===== src/rtl/hazard_if.sv =====
// Hazard controller bundle: pipeline-side register ids and enables,
// controller-side forwarding, stall, flush and status outputs.
interface hazard_if #(
    parameter int CNT_W = 16
);
    logic [4:0]       Rs1D;
    logic [4:0]       Rs2D;
    logic [4:0]       Rs1E;
    logic [4:0]       Rs2E;
    logic [4:0]       RdE;
    logic [1:0]       ResultSrcE;
    logic             PCSrcE;
    logic [4:0]       RdM;
    logic [4:0]       RdW;
    logic             RegWriteM;
    logic             RegWriteW;
    logic             MemAccessM;
    logic             dmem_ready;
    logic [1:0]       ForwardAE;
    logic [1:0]       ForwardBE;
    logic             StallF;
    logic             StallD;
    logic             StallE;
    logic             StallM;
    logic             FlushD;
    logic             FlushE;
    logic             mem_err;
    logic [CNT_W-1:0] stall_cnt;
    logic [CNT_W-1:0] redirect_cnt;

    modport master (
        output Rs1D, Rs2D, Rs1E, Rs2E, RdE, ResultSrcE, PCSrcE,
        output RdM, RdW, RegWriteM, RegWriteW, MemAccessM, dmem_ready,
        input  ForwardAE, ForwardBE, StallF, StallD, StallE, StallM,
        input  FlushD, FlushE, mem_err, stall_cnt, redirect_cnt
    );

    modport slave (
        input  Rs1D, Rs2D, Rs1E, Rs2E, RdE, ResultSrcE, PCSrcE,
        input  RdM, RdW, RegWriteM, RegWriteW, MemAccessM, dmem_ready,
        output ForwardAE, ForwardBE, StallF, StallD, StallE, StallM,
        output FlushD, FlushE, mem_err, stall_cnt, redirect_cnt
    );
endinterface


===== src/rtl/hazard_ctrl.sv =====
// Five-stage RV32 hazard unit: forwarding, load-use stall, redirect
// flush, memory-wait freeze with timeout, saturating perf counters.
module hazard_ctrl #(
    parameter int TIMEOUT = 16,
    parameter int CNT_W   = 16
) (
    input  logic    clk,
    input  logic    rst,
    hazard_if.slave hz
);
    localparam int WCW = $clog2(TIMEOUT + 1);
    localparam logic [WCW-1:0] WAIT_LAST = WCW'(TIMEOUT - 1);

    localparam logic [1:0] S_RUN  = 2'd0;
    localparam logic [1:0] S_WAIT = 2'd1;
    localparam logic [1:0] S_ERR  = 2'd2;

    logic [1:0]       r_state;
    logic [WCW-1:0]   r_wait_cnt;
    logic             r_mem_err;
    logic [CNT_W-1:0] r_stall_cnt;
    logic [CNT_W-1:0] r_redirect_cnt;

    logic       w_lw_stall;
    logic       w_freeze;
    logic [1:0] w_fwd_a;
    logic [1:0] w_fwd_b;

    always_comb begin
        w_fwd_a = 2'b00;
        if (hz.RegWriteM && hz.RdM != 5'd0 && hz.RdM == hz.Rs1E)
            w_fwd_a = 2'b10;
        else if (hz.RegWriteW && hz.RdW != 5'd0 && hz.RdW == hz.Rs1E)
            w_fwd_a = 2'b01;
    end

    always_comb begin
        w_fwd_b = 2'b00;
        if (hz.RegWriteM && hz.RdM != 5'd0 && hz.RdM == hz.Rs2E)
            w_fwd_b = 2'b10;
        else if (hz.RegWriteW && hz.RdW != 5'd0 && hz.RdW == hz.Rs2E)
            w_fwd_b = 2'b01;
    end

    // A redirect squashes the decode instruction, so no load-use stall.
    assign w_lw_stall = (hz.ResultSrcE == 2'b01) && (hz.RdE != 5'd0) &&
                        ((hz.RdE == hz.Rs1D) || (hz.RdE == hz.Rs2D)) &&
                        !hz.PCSrcE;

    assign w_freeze = (r_state == S_WAIT && !hz.dmem_ready) ||
                      (r_state == S_RUN && hz.MemAccessM && !hz.dmem_ready) ||
                      (r_state == S_ERR);

    assign hz.ForwardAE    = w_fwd_a;
    assign hz.ForwardBE    = w_fwd_b;
    assign hz.StallF       = w_freeze | w_lw_stall;
    assign hz.StallD       = w_freeze | w_lw_stall;
    assign hz.StallE       = w_freeze;
    assign hz.StallM       = w_freeze;
    assign hz.FlushD       = !w_freeze && hz.PCSrcE;
    assign hz.FlushE       = !w_freeze && (w_lw_stall || hz.PCSrcE);
    assign hz.mem_err      = r_mem_err;
    assign hz.stall_cnt    = r_stall_cnt;
    assign hz.redirect_cnt = r_redirect_cnt;

    always_ff @(posedge clk or posedge rst) begin
        if (rst) begin
            r_state    <= S_RUN;
            r_wait_cnt <= '0;
            r_mem_err  <= 1'b0;
        end else begin
            case (r_state)
                S_RUN: begin
                    if (hz.MemAccessM && !hz.dmem_ready) begin
                        r_state    <= S_WAIT;
                        r_wait_cnt <= WCW'(1);
                    end
                end
                S_WAIT: begin
                    if (hz.dmem_ready) begin
                        r_state <= S_RUN;
                    end else if (r_wait_cnt == WAIT_LAST) begin
                        r_state   <= S_ERR;
                        r_mem_err <= 1'b1;
                    end else begin
                        r_wait_cnt <= r_wait_cnt + WCW'(1);
                    end
                end
                S_ERR: begin
                    r_state <= S_ERR;
                end
                default: begin
                    r_state <= S_RUN;
                end
            endcase
        end
    end

    always_ff @(posedge clk or posedge rst) begin
        if (rst) begin
            r_stall_cnt    <= '0;
            r_redirect_cnt <= '0;
        end else begin
            if (hz.StallF && !(&r_stall_cnt))
                r_stall_cnt <= r_stall_cnt + CNT_W'(1);
            if (hz.PCSrcE && !w_freeze && !(&r_redirect_cnt))
                r_redirect_cnt <= r_redirect_cnt + CNT_W'(1);
        end
    end
endmodule


===== src/flat_wrapper.sv =====
// flat-port wrapper written by rule: the top's interface ports become plain ports
module hazard_ctrl_flat 
#(
    parameter int TIMEOUT = 16,
    parameter int CNT_W   = 16
)
  (clk, rst, hz_Rs1D, hz_Rs2D, hz_Rs1E, hz_Rs2E, hz_RdE, hz_ResultSrcE, hz_PCSrcE, hz_RdM, hz_RdW, hz_RegWriteM, hz_RegWriteW, hz_MemAccessM, hz_dmem_ready, hz_ForwardAE, hz_ForwardBE, hz_StallF, hz_StallD, hz_StallE, hz_StallM, hz_FlushD, hz_FlushE, hz_mem_err, hz_stall_cnt, hz_redirect_cnt);
  hazard_if #(.CNT_W(CNT_W)) hz_i ();
  input  logic clk;
  input  logic rst;
  input wire logic [$bits(hz_i.Rs1D)-1:0] hz_Rs1D;
  input wire logic [$bits(hz_i.Rs2D)-1:0] hz_Rs2D;
  input wire logic [$bits(hz_i.Rs1E)-1:0] hz_Rs1E;
  input wire logic [$bits(hz_i.Rs2E)-1:0] hz_Rs2E;
  input wire logic [$bits(hz_i.RdE)-1:0] hz_RdE;
  input wire logic [$bits(hz_i.ResultSrcE)-1:0] hz_ResultSrcE;
  input wire logic [$bits(hz_i.PCSrcE)-1:0] hz_PCSrcE;
  input wire logic [$bits(hz_i.RdM)-1:0] hz_RdM;
  input wire logic [$bits(hz_i.RdW)-1:0] hz_RdW;
  input wire logic [$bits(hz_i.RegWriteM)-1:0] hz_RegWriteM;
  input wire logic [$bits(hz_i.RegWriteW)-1:0] hz_RegWriteW;
  input wire logic [$bits(hz_i.MemAccessM)-1:0] hz_MemAccessM;
  input wire logic [$bits(hz_i.dmem_ready)-1:0] hz_dmem_ready;
  output wire logic [$bits(hz_i.ForwardAE)-1:0] hz_ForwardAE;
  output wire logic [$bits(hz_i.ForwardBE)-1:0] hz_ForwardBE;
  output wire logic [$bits(hz_i.StallF)-1:0] hz_StallF;
  output wire logic [$bits(hz_i.StallD)-1:0] hz_StallD;
  output wire logic [$bits(hz_i.StallE)-1:0] hz_StallE;
  output wire logic [$bits(hz_i.StallM)-1:0] hz_StallM;
  output wire logic [$bits(hz_i.FlushD)-1:0] hz_FlushD;
  output wire logic [$bits(hz_i.FlushE)-1:0] hz_FlushE;
  output wire logic [$bits(hz_i.mem_err)-1:0] hz_mem_err;
  output wire logic [$bits(hz_i.stall_cnt)-1:0] hz_stall_cnt;
  output wire logic [$bits(hz_i.redirect_cnt)-1:0] hz_redirect_cnt;
  assign hz_i.Rs1D = hz_Rs1D;
  assign hz_i.Rs2D = hz_Rs2D;
  assign hz_i.Rs1E = hz_Rs1E;
  assign hz_i.Rs2E = hz_Rs2E;
  assign hz_i.RdE = hz_RdE;
  assign hz_i.ResultSrcE = hz_ResultSrcE;
  assign hz_i.PCSrcE = hz_PCSrcE;
  assign hz_i.RdM = hz_RdM;
  assign hz_i.RdW = hz_RdW;
  assign hz_i.RegWriteM = hz_RegWriteM;
  assign hz_i.RegWriteW = hz_RegWriteW;
  assign hz_i.MemAccessM = hz_MemAccessM;
  assign hz_i.dmem_ready = hz_dmem_ready;
  assign hz_ForwardAE = hz_i.ForwardAE;
  assign hz_ForwardBE = hz_i.ForwardBE;
  assign hz_StallF = hz_i.StallF;
  assign hz_StallD = hz_i.StallD;
  assign hz_StallE = hz_i.StallE;
  assign hz_StallM = hz_i.StallM;
  assign hz_FlushD = hz_i.FlushD;
  assign hz_FlushE = hz_i.FlushE;
  assign hz_mem_err = hz_i.mem_err;
  assign hz_stall_cnt = hz_i.stall_cnt;
  assign hz_redirect_cnt = hz_i.redirect_cnt;
  hazard_ctrl #(.TIMEOUT(TIMEOUT), .CNT_W(CNT_W)) u_core (.clk(clk), .rst(rst), .hz(hz_i));
endmodule

===== config.mk =====
export PLATFORM = asap7
export DESIGN_NAME = hazard_ctrl_flat
export DESIGN_NICKNAME = d
export VERILOG_FILES = /design/src/rtl/hazard_if.sv /design/src/rtl/hazard_ctrl.sv /design/src/flat_wrapper.sv
export SDC_FILE = /design/constraint.sdc
export NUM_CORES = 1
export LEC_CHECK = 0
export ABC_AREA = 1
export CAP_MARGIN = 25
export CORE_ASPECT_RATIO = 0.8
export CORE_UTILIZATION = 57
export CORNER = TC
export CTS_CLUSTER_DIAMETER = 20
export DETAILED_ROUTE_END_ITERATION = 10
export DONT_BUFFER_PORTS = 1
export PLACE_DENSITY_LB_ADDON = 0.15
export SETUP_SLACK_MARGIN = 5.0
export SYNTH_ARGS = -nofsm -noshare
export SYNTH_HDL_FRONTEND = slang
export SYNTH_SLANG_ARGS = --single-unit

===== constraint.sdc =====
# times in ps, capacitances in fF
create_clock -name clk -period 540 [get_ports clk]
set_clock_uncertainty 5 [all_clocks]
set_input_delay 0 -clock clk [delete_from_list [all_inputs] [get_ports clk]]
set_output_delay 0 -clock clk [all_outputs]
set_load 5 [all_outputs]

==> metrics.yaml, run 1 <==
rr_endpoint: "u_core.hz.stall_cnt[0]"
async_reset_ff_share_pct: 100
grt_pass1_vias: 2968
area_delta_synth_final_pct: 10.4
synth_flop_cell: "DFFASRHQNx1"
cp-endpoint: "hz_StallF"
drv_cap: 0
hold_slack_ps: 2.05
ctsHoldBuffers: 16
synth.area.top_cells: "DFFASRHQNx1 32%, XOR2x2 15%, OAI21x1 7.3%, XNOR2x2 6.4%, NAND2x1 6.2%"
drtAntennaViolNets: 0
drcViolationCount: 0
rsz0062_at_grt: "no"
slew_headroom_pct: 44.7
portBuffers: 0
r2r_start: "u_core.hz.stall_cnt[11]"
synth_area_leader_cell: "DFFASRHQNx1"
avgViaCountPerCell: 6.49
r2r_cells: 7
arrival_ps: 418
grt_max_degree: 41
die_y_microns: 10.2
crit_required_ps: 535
seq_area_frac_synth_pct: 31.7
fin_setup_tns_ps: 0
end_kind: "output port"
crit_start: "u_core.r_state[0]"
worst_slew_pin_slew_ps: 177
clock_path_buffers: 2
die_w_microns: 12.2
regToRegSetupSlack_ps: 148
drive_above_1_share_pct: 32.6
setup_viol: 0
synthTopCellsByCount: "44 x XOR2x2, 43 x INVx1, 40 x DFFASRHQNx1"
overflow: 0
synth_top_area_share_pct: 31.7
netlist_area_sq_um: 47.9
max_freq_mhz: 2370
wl_per_cell_microns: 1.76
cts_tree: "done"
num_rows: 30
grt.total_usage_pct: 8.20
htreeDepth: 2
place_hpwl_microns: 643
syn-mean-instance-area_sq_um: 0.141
globalplace.congestion: 0.498
dieArea_sq_um: 125
core_sq_um: 82.7
initial_core_util_pct: 57.9
finalCritPeriodShare_pct: 78.3
post-cts-setup-buffer-count: 0
initialDrtViolationCount: 73
path_clk_slew_ps: 36
crit_type: "reg2out"
ys_types: 27
critPathLaunchType: "flop"
nFillCells: 466
io_pins: 87
p_per_area_mw_per_mm2: 2390
clock-sinks: 40
synth.most_common_cell: "XOR2x2"
synth.ff_latch_count: 40
netlist_instances: 340
status: "finished clean"
vias: 2977
dr.pass1.iters: 3
yosys_warnings: 1
hold_path.class: "in2reg"
numCtsBuffers: 5
final_hold_viol_count: 0
antenna_cells: 0
cts_resized: 0
clk_latency_ps: 53
route.final.wire_length_microns: 807
peakVddDrop_uv: 930
cp_max_fo: 14
fin_nets: 442
slew_violations: 0
power_leakage_uw: 0.0424
grt_first_pass_wirelength_microns: 1320
cts_root_buffer: "BUFx2"
period_needed_ps: 423
==> power by group <==
group | leakage, uW | switching, uW | internal, uW
Sequential | 0.00656 | 0 | 56.3
Combinational | 0.0351 | 10.1 | 12.7
Clock | 0.000716 | 28.0 | 19.2
Total | 0.0424 | 38.0 | 88.3
==> placed cells by master, fill, tap and decap left out <==
master,n
NAND3x1,9
OA21x2,5
DFFASRHQNx1,40
OR2x2,1
AND2x2,5
AOI21x1,9
NAND2x2,19
XNOR2x2,19
BUFx8,1
OR3x1,6
TIEHIx1,40
BUFx3,3
NAND3x2,1
AND4x1,4
OAI21x1,30
NOR3x1,5
OR4x1,3
NAND2x1,34
AND3x1,12
NOR2x2,4
INVx2,4
AND2x4,1
AO21x1,4
INVx1,43
BUFx2,23
XOR2x2,44
NOR2x1,30
==> kinds of logic after synthesis <==
group | after synthesis | synth area share, %
and+or+nand+nor | 134 | 30.2
AOI/OAI and AO/OA | 48 | 11.3
buffers and inverters | 54 | 5.69
other | 1 | 0.0913
DFF | 40 | 31.7
xor gates and xnor gates | 63 | 21.1
==> sequential cells by signal (all words and copies together), names as in the netlist <==
register and cells:
u_core.hz.redirect_cnt 16, u_core.hz.stall_cnt 16, u_core.r_wait_cnt 5, u_core.r_state 2
u_core.hz.mem_err 1
==> cell type report <==
class	instances	area [sq um]	area share, %
repair buffers	19	1.43	2.70
clock buffers	8	0.685	1.30
flip-flops and latches	40	15.2	28.7
tie cells	40	1.75	3.31
inverters	47	2.11	4.00
multi-input cells	245	30.0	56.7
well taps	60	1.75	3.31
==> worst max-delay path, cell delays in order (launching register included) <==
cell and delay (ps):
DFFASRHQNx1 72, INVx1 20, NAND2x2 24, OAI21x1 21
NOR2x2 25, INVx2 37, AOI21x1 82, INVx1 80
==> worst min path at each step <==
stage	startpoint	end	slack [ps]	cells past startpoint
floorplan	hz_dmem_ready	u_core.hz.mem_err	4	2
global placement	hz_dmem_ready	u_core.hz.mem_err	5	2
detailed placement	hz_dmem_ready	u_core.hz.mem_err	5	2
CTS	hz_RdE[0]	u_core.hz.stall_cnt[13]	0.1	6
global route	hz_RdE[0]	u_core.hz.stall_cnt[13]	0.9	6
finish	hz_RdE[0]	u_core.hz.stall_cnt[13]	2	6
==> metrics by stage <==
| step | util (%) | total power (uW) | std cells | setup slack [ps] | area [sq um] |
|---|---|---|---|---|---|
| 6_report | 63.9 | 126 | 459 | 117 | 52.9 |
| 5_1_grt | 63.9 | 131 | 459 | 95.2 | 52.9 |
| 4_1_cts | 63.9 | 128 | 459 | 114 | 52.9 |
| 3_5_place_dp | 61.7 | 79.7 | 435 | 154 | 51.0 |
| 3_3_place_gp | 61.7 | 79.5 | 435 | 161 | 51.0 |
| 2_1_floorplan | - | 78.4 | 379 | 223 | 49.6 |
==> layer usage <==
| layer | GRT usage [%] | wire length, microns | vias up | share of wire, % |
|---|---|---|---|---|
| M1 | - | - | 1134 | - |
| M2 | 16.8 | 277 | 1593 | 34 |
| M3 | 16.9 | 381 | 178 | 47 |
| M4 | 3.76 | 85 | 72 | 11 |
| M5 | 2.56 | 62 | 0 | 7.7 |
| M6 | 0 | 0 | 0 | 0 |
| M7 | 0 | 0 | - | 0 |
Note: power is estimated with default switching activity, not from simulation.
==> run 2: changes to the inputs <==
==> constraint.sdc (replaced) <==
# times in ps, capacitances in fF
create_clock -name clk -period 410 [get_ports clk]
set_clock_uncertainty 5 [all_clocks]
set_input_delay 0 -clock clk [delete_from_list [all_inputs] [get_ports clk]]
set_output_delay 0 -clock clk [all_outputs]
set_load 5 [all_outputs]
==> metrics.yaml, run 2 (same netlist as run 1, synthesis figures left out) <==
grtUsagem2_pct: 16.7  # -0.074 points
power.total_uw: 170  # +35%
crit_type: "reg2out"
fin_setup_tns_ps: 0  # unchanged
p_per_area_mw_per_mm2: 3190  # +33%
num_rows: 30  # unchanged
drcViolationCount: 0  # unchanged
drive_above_1_share_pct: 33.4  # +0.83 points
grt_first_pass_wirelength_microns: 1290  # -2.0%
clock_path_buffers: 2  # unchanged
cts_root_buffer: "BUFx2"
die_w_microns: 12.2  # unchanged
area_delta_synth_final_pct: 11.6
route.final.wire_length_microns: 801  # -0.74%
final_common_cell: "XOR2x2"
crit_required_ps: 405  # -130 ps
p_clk_share_pct: 38.7  # +1.3 points
place_hpwl_microns: 638  # -0.81%
dieArea_sq_um: 125  # unchanged
fin_nets: 448  # +1.4%
r2r_cells: 7  # unchanged
p_comb_share_pct: 17.7  # -0.4 points
clock-sinks: 40  # unchanged
arrival_ps: 361  # -56 ps
worst_slew_pin_slew_ps: 178  # +0.875 ps
cp_max_fo: 14  # unchanged
power_leakage_uw: 0.0437  # +3.2%
slew_violations: 0  # unchanged
r2r_start: "u_core.hz.redirect_cnt[0]"
min-delay-start: "hz_ResultSrcE[1]"
critPathLaunchType: "flop"
avgViaCountPerCell: 6.42  # -1.1%
core_sq_um: 82.7  # unchanged
grt_pass1_vias: 2948  # -0.67%
regToRegSetupSlack_ps: 77  # -71 ps
max_freq_mhz: 2730
dr.pass1.iters: 4  # +1
status: "finished clean"
grt.total_usage_pct: 8.00  # -0.20 points
hold_path_depth: 6  # unchanged
period_needed_ps: 366
finalCritPeriodShare_pct: 89.4
hold_path.class: "in2reg"
wl_per_cell_microns: 1.73  # -1.8%
grt-busiest-layer: "M2"
drtAntennaViolNets: 0  # unchanged
overflow: 0  # unchanged
p_switching_uw: 50.5  # +33%
antenna_cells: 0  # unchanged
numCtsBuffers: 5  # unchanged
fin_cells: 464  # +1.1%
drv_cap: 0  # unchanged
p_sw_share_pct: 29.6  # -0.45 points
globalplace.congestion: 0.499  # +0.28%
grt_util_m3_pct: 16.5  # -0.36 points
place_inst: 439  # +0.92%
layout_common_cells: "44 x XOR2x2, 43 x INVx1, 40 x DFFASRHQNx1, 40 x TIEHIx1, 34 x NAND2x1"
portBuffers: 0  # unchanged
initial_core_util_pct: 57.9  # unchanged
initialDrtViolationCount: 70  # -4.1%
nFillCells: 456  # -2.1%
global_route.usage.m4_pct: 3.31  # -0.45 points
rr_endpoint: "u_core.hz.redirect_cnt[11]"
path_clk_slew_ps: 37  # about the same
grt_max_degree: 41  # unchanged
internal_power_uw: 120  # +36%
hold_end: "u_core.hz.stall_cnt[12]"
die_y_microns: 10.2  # unchanged
final_hold_viol_count: 0  # unchanged
slew_headroom_pct: 44.4  # -0.27 points
rsz0062_at_grt: "no"
htreeDepth: 2  # unchanged
io_pins: 87  # unchanged
seq_power_share_pct: 43.5  # -1.1 points
peakVddDrop_uv: 1250  # +35%
end_kind: "output port"
setup_viol: 0  # unchanged
vias: 2977  # unchanged
clk_latency_ps: 54  # about the same
cts_tree: "done"
## run 2: cell types whose count changed in the layout (fill, tap and decap cells not counted)
cell,previous run,this run
BUFx8,1,2
BUFx3,3,6
BUFx6f,0,1
## run 2: through the flow
| stage | worst slack [ps] | area, sq um | utilization, % | hold WS (ps) |
|---|---|---|---|---|
| 5_1_grt | 28.7 | 53.4 | 64.6 | 2.52 |
| 2_1_floorplan | 92.6 | 49.6 | - | 3.78 |
| 6_report | 43.6 | 53.4 | 64.6 | 1.37 |
| 4_1_cts | 45.7 | 53.4 | 64.6 | 0.594 |
| 3_3_place_gp | 86.0 | 51.4 | 62.2 | 5.35 |
| 3_5_place_dp | 78.4 | 51.4 | 62.2 | 5.10 |
## run 2: cell type report
| cell class | instances | area (sq um) | share of cell area, % |
|---|---|---|---|
| clock buffer | 7 | 0.714 | 1.34 |
| timing repair buffer | 25 | 1.98 | 3.71 |
| tie | 40 | 1.75 | 3.27 |
| multi-input combinational | 245 | 30.0 | 56.1 |
| sequential | 40 | 15.2 | 28.4 |
| inverter | 47 | 2.11 | 3.96 |
| tap | 60 | 1.75 | 3.27 |
## run 2: critical path, stage by stage, from the launching register on
cell and delay [ps]:
DFFASRHQNx1 81, NAND2x2 34, OAI21x1 21, NOR2x2 24
INVx2 13, AOI21x1 69, INVx1 22, BUFx3 35
## run 2: power by group through the flow
stage	registers (uW)	clock network [uW]	logic, uW
after global placement	77.0	0	27.6
after detailed placement	77.0	0	27.9
final	74.2	66.0	30.2
after floorplan	77.0	0	26.2
after global routing	74.1	69.4	31.8
after CTS	74.2	66.4	30.1
## run 2: per-layer routing
layer  routed length [microns]  vias up
M5                          59        0
M4                          76       75
M1                           -     1145
M3                         382      181
M7                           0        -
M2                         284     1576
M6                           0        0
## run 2: how the worst max path moves through the flow
stage / from / endpoint / slack (ps) / cells past startpoint
2_1_floorplan: u_core.r_state[0] / hz_StallF / 93 / 9
3_3_place_gp: u_core.hz.stall_cnt[0] / u_core.hz.stall_cnt[7] / 86 / 9
3_5_place_dp: u_core.hz.stall_cnt[1] / u_core.hz.stall_cnt[6] / 78 / 9
4_1_cts: u_core.r_state[1] / hz_StallD / 46 / 7
6_report: u_core.r_state[1] / hz_StallD / 44 / 7
5_1_grt: u_core.r_state[1] / hz_StallD / 29 / 7
## run 2: timing repair
item | in CTS | in global routing
setup buffers | 0 | 0
hold endpoints to repair | 56 | 0
resized for setup | 0 | 0
endpoints found under the setup margin | 0 | 0
hold buffers | 18 | 0
==> run 3: changes to the inputs <==
--- a/config.mk
+++ b/config.mk
@@ -7,8 +7,10 @@
 export LEC_CHECK = 0
 export ABC_AREA = 1
 export CAP_MARGIN = 25
+export CELL_PAD_IN_SITES_DETAIL_PLACEMENT = 1
+export CELL_PAD_IN_SITES_GLOBAL_PLACEMENT = 1
 export CORE_ASPECT_RATIO = 0.8
-export CORE_UTILIZATION = 57
+export CORE_UTILIZATION = 50
 export CORNER = TC
 export CTS_CLUSTER_DIAMETER = 20
 export DETAILED_ROUTE_END_ITERATION = 10
==> metrics.yaml, run 3 (same netlist as run 1, synthesis figures left out) <==
status: "finished clean"
peakVddDrop_uv: 1610  # +29%
fin_setup_tns_ps: 0  # unchanged
min-delay-start: "hz_PCSrcE"
globalplace.congestion: 0.502  # +0.46%
numCtsBuffers: 5  # unchanged
finalCritPeriodShare_pct: 88.5  # -0.85 points
area_delta_synth_final_pct: 11.9
grt_pass1_vias: 3068  # +4.1%
arrival_ps: 358  # -3 ps
finalInstanceArea_sq_um: 53.6  # +0.27%
place_hpwl_microns: 711  # +11%
slew_violations: 0  # unchanged
place_area_sq_um: 51.6  # +0.40%
cts_tree: "done"
place_inst: 444  # +1.1%
route.final.wire_length_microns: 874  # +9.1%
die_w_microns: 12.9  # +5.7%
initialDrtViolationCount: 47  # -33%
drive_above_1_share_pct: 33.6  # +0.16 points
power_leakage_uw: 0.0437  # about the same
grt_first_pass_wirelength_microns: 1430  # +11%
dr.pass1.iters: 4  # unchanged
post-cts-setup-buffer-count: 0  # unchanged
io_pins: 87  # unchanged
final_common_cell: "XOR2x2"
die_y_microns: 10.8  # +5.5%
grt.total_usage_pct: 7.99  # -0.014 points
clock_path_buffers: 2  # unchanged
cts_root_buffer: "BUFx4"
final_hold_viol_count: 0  # unchanged
overflow: 0  # unchanged
ctsHoldBuffers: 17  # -1
r2r_cells: 7  # unchanged
hold_path_depth: 5  # -1
initial_core_util_pct: 50.8  # -7.1 points
p_per_area_mw_per_mm2: 3200  # +0.26%
layout_common_cells: "44 x XOR2x2, 43 x INVx1, 40 x DFFASRHQNx1, 40 x TIEHIx1, 34 x NAND2x1"
hold_path.class: "in2reg"
regToRegSetupSlack_ps: 64  # -13 ps
dieArea_sq_um: 139  # +11%
hold_end: "u_core.hz.redirect_cnt[13]"
r2r_start: "u_core.hz.redirect_cnt[0]"
clk_latency_ps: 58  # +4 ps
fin_nets: 448  # unchanged
drv_cap: 0  # unchanged
rr_endpoint: "u_core.hz.redirect_cnt[9]"
core_sq_um: 94.2  # +14%
avgViaCountPerCell: 6.36  # -0.90%
critPathLaunchType: "flop"
wl_per_cell_microns: 1.86  # +8.0%
wl_m3_microns: 421  # +10%
drcViolationCount: 0  # unchanged
crit_start: "u_core.r_state[0]"
fin_cells: 469  # +1.1%
crit_required_ps: 405  # about the same
period_needed_ps: 363  # -3.48 ps
antenna_cells: 0  # unchanged
power.total_uw: 171  # +0.53%
end_kind: "output port"
vias: 2982  # +0.17%
num_rows: 32  # +6.7%
crit_type: "reg2out"
htreeDepth: 2  # unchanged
grt_max_degree: 25  # -39%
max_freq_mhz: 2760  # +0.96%
portBuffers: 0  # unchanged
cts_resized: 0  # unchanged
path_clk_slew_ps: 25  # -12 ps
drtAntennaViolNets: 0  # unchanged
clock-sinks: 40  # unchanged
setup_viol: 0  # unchanged
wl_m4_microns: 79  # +3.9%
slew_headroom_pct: 54.3  # +9.9 points
cp_max_fo: 14  # unchanged
rsz0062_at_grt: "no"
wl_m2_microns: 312  # +9.9%
worst_slew_pin_slew_ps: 146  # -31.7 ps
-- run 3: cell types whose count changed in the layout (fill, tap and decap cells not counted) --
cell,delta
BUFx2,-6
BUFx3,+1
BUFx4,+5
BUFx8,-2
INVx3,+3
-- run 3: how the worst max path moves through the flow --
stage | endpoint | slack, ps | depth (start not counted)
4_1_cts | hz_StallF | 46 | 8
3_5_place_dp | u_core.hz.redirect_cnt[2] | 61 | 7
6_report | hz_StallF | 47 | 8
2_1_floorplan | hz_StallF | 93 | 9
5_1_grt | hz_StallD | 30 | 8
3_3_place_gp | u_core.hz.redirect_cnt[9] | 72 | 7
-- run 3: critical path, cell delays in order, from the launching register on --
cell and delay [ps]:
DFFASRHQNx1 69, INVx1 20, NAND2x2 24, OAI21x1 21, NOR2x2 25, INVx2 13, AOI21x1 70, INVx1 21
BUFx3 35
-- run 3: area by class of cell --
class | count | area (sq um)
fillers | 678 | 40.7
multi-input cells | 245 | 30.0
flip-flops and latches | 40 | 15.2
inverters | 47 | 2.11
repair buffers | 25 | 2.00
well taps | 64 | 1.87
tie cells | 40 | 1.75
clock buffers | 5 | 0.510
clock inverters | 3 | 0.219
-- run 3: power breakdown --
part | leakage [uW] | total, uW | internal [uW] | switching [uW]
logic | 0.0363 | 30.3 | 17.0 | 13.3
clock network | 0.000827 | 66.5 | 25.2 | 41.3
registers | 0.00656 | 74.4 | 74.4 | 0
total | 0.0437 | 171 | 117 | 54.6
-- run 3: layer usage --
metal | share of wire [%] | global-route usage, % | up-vias
M7 | 0 | 0 | -
M6 | 0 | 0 | 0
M5 | 6.9 | 2.07 | 0
M4 | 9.0 | 3.04 | 76
M3 | 48 | 16.7 | 166
M2 | 36 | 17.1 | 1594
M1 | - | - | 1146
-- run 3: stage by stage --
stage	util, %	setup slack, ps	hold slack [ps]
global route	56.9	29.6	2.73
detailed placement	54.8	61.1	5.18
finish	56.9	47.1	2.06
CTS	56.9	45.9	1.20
floorplan	-	92.6	3.78
global placement	54.8	72.3	5.02
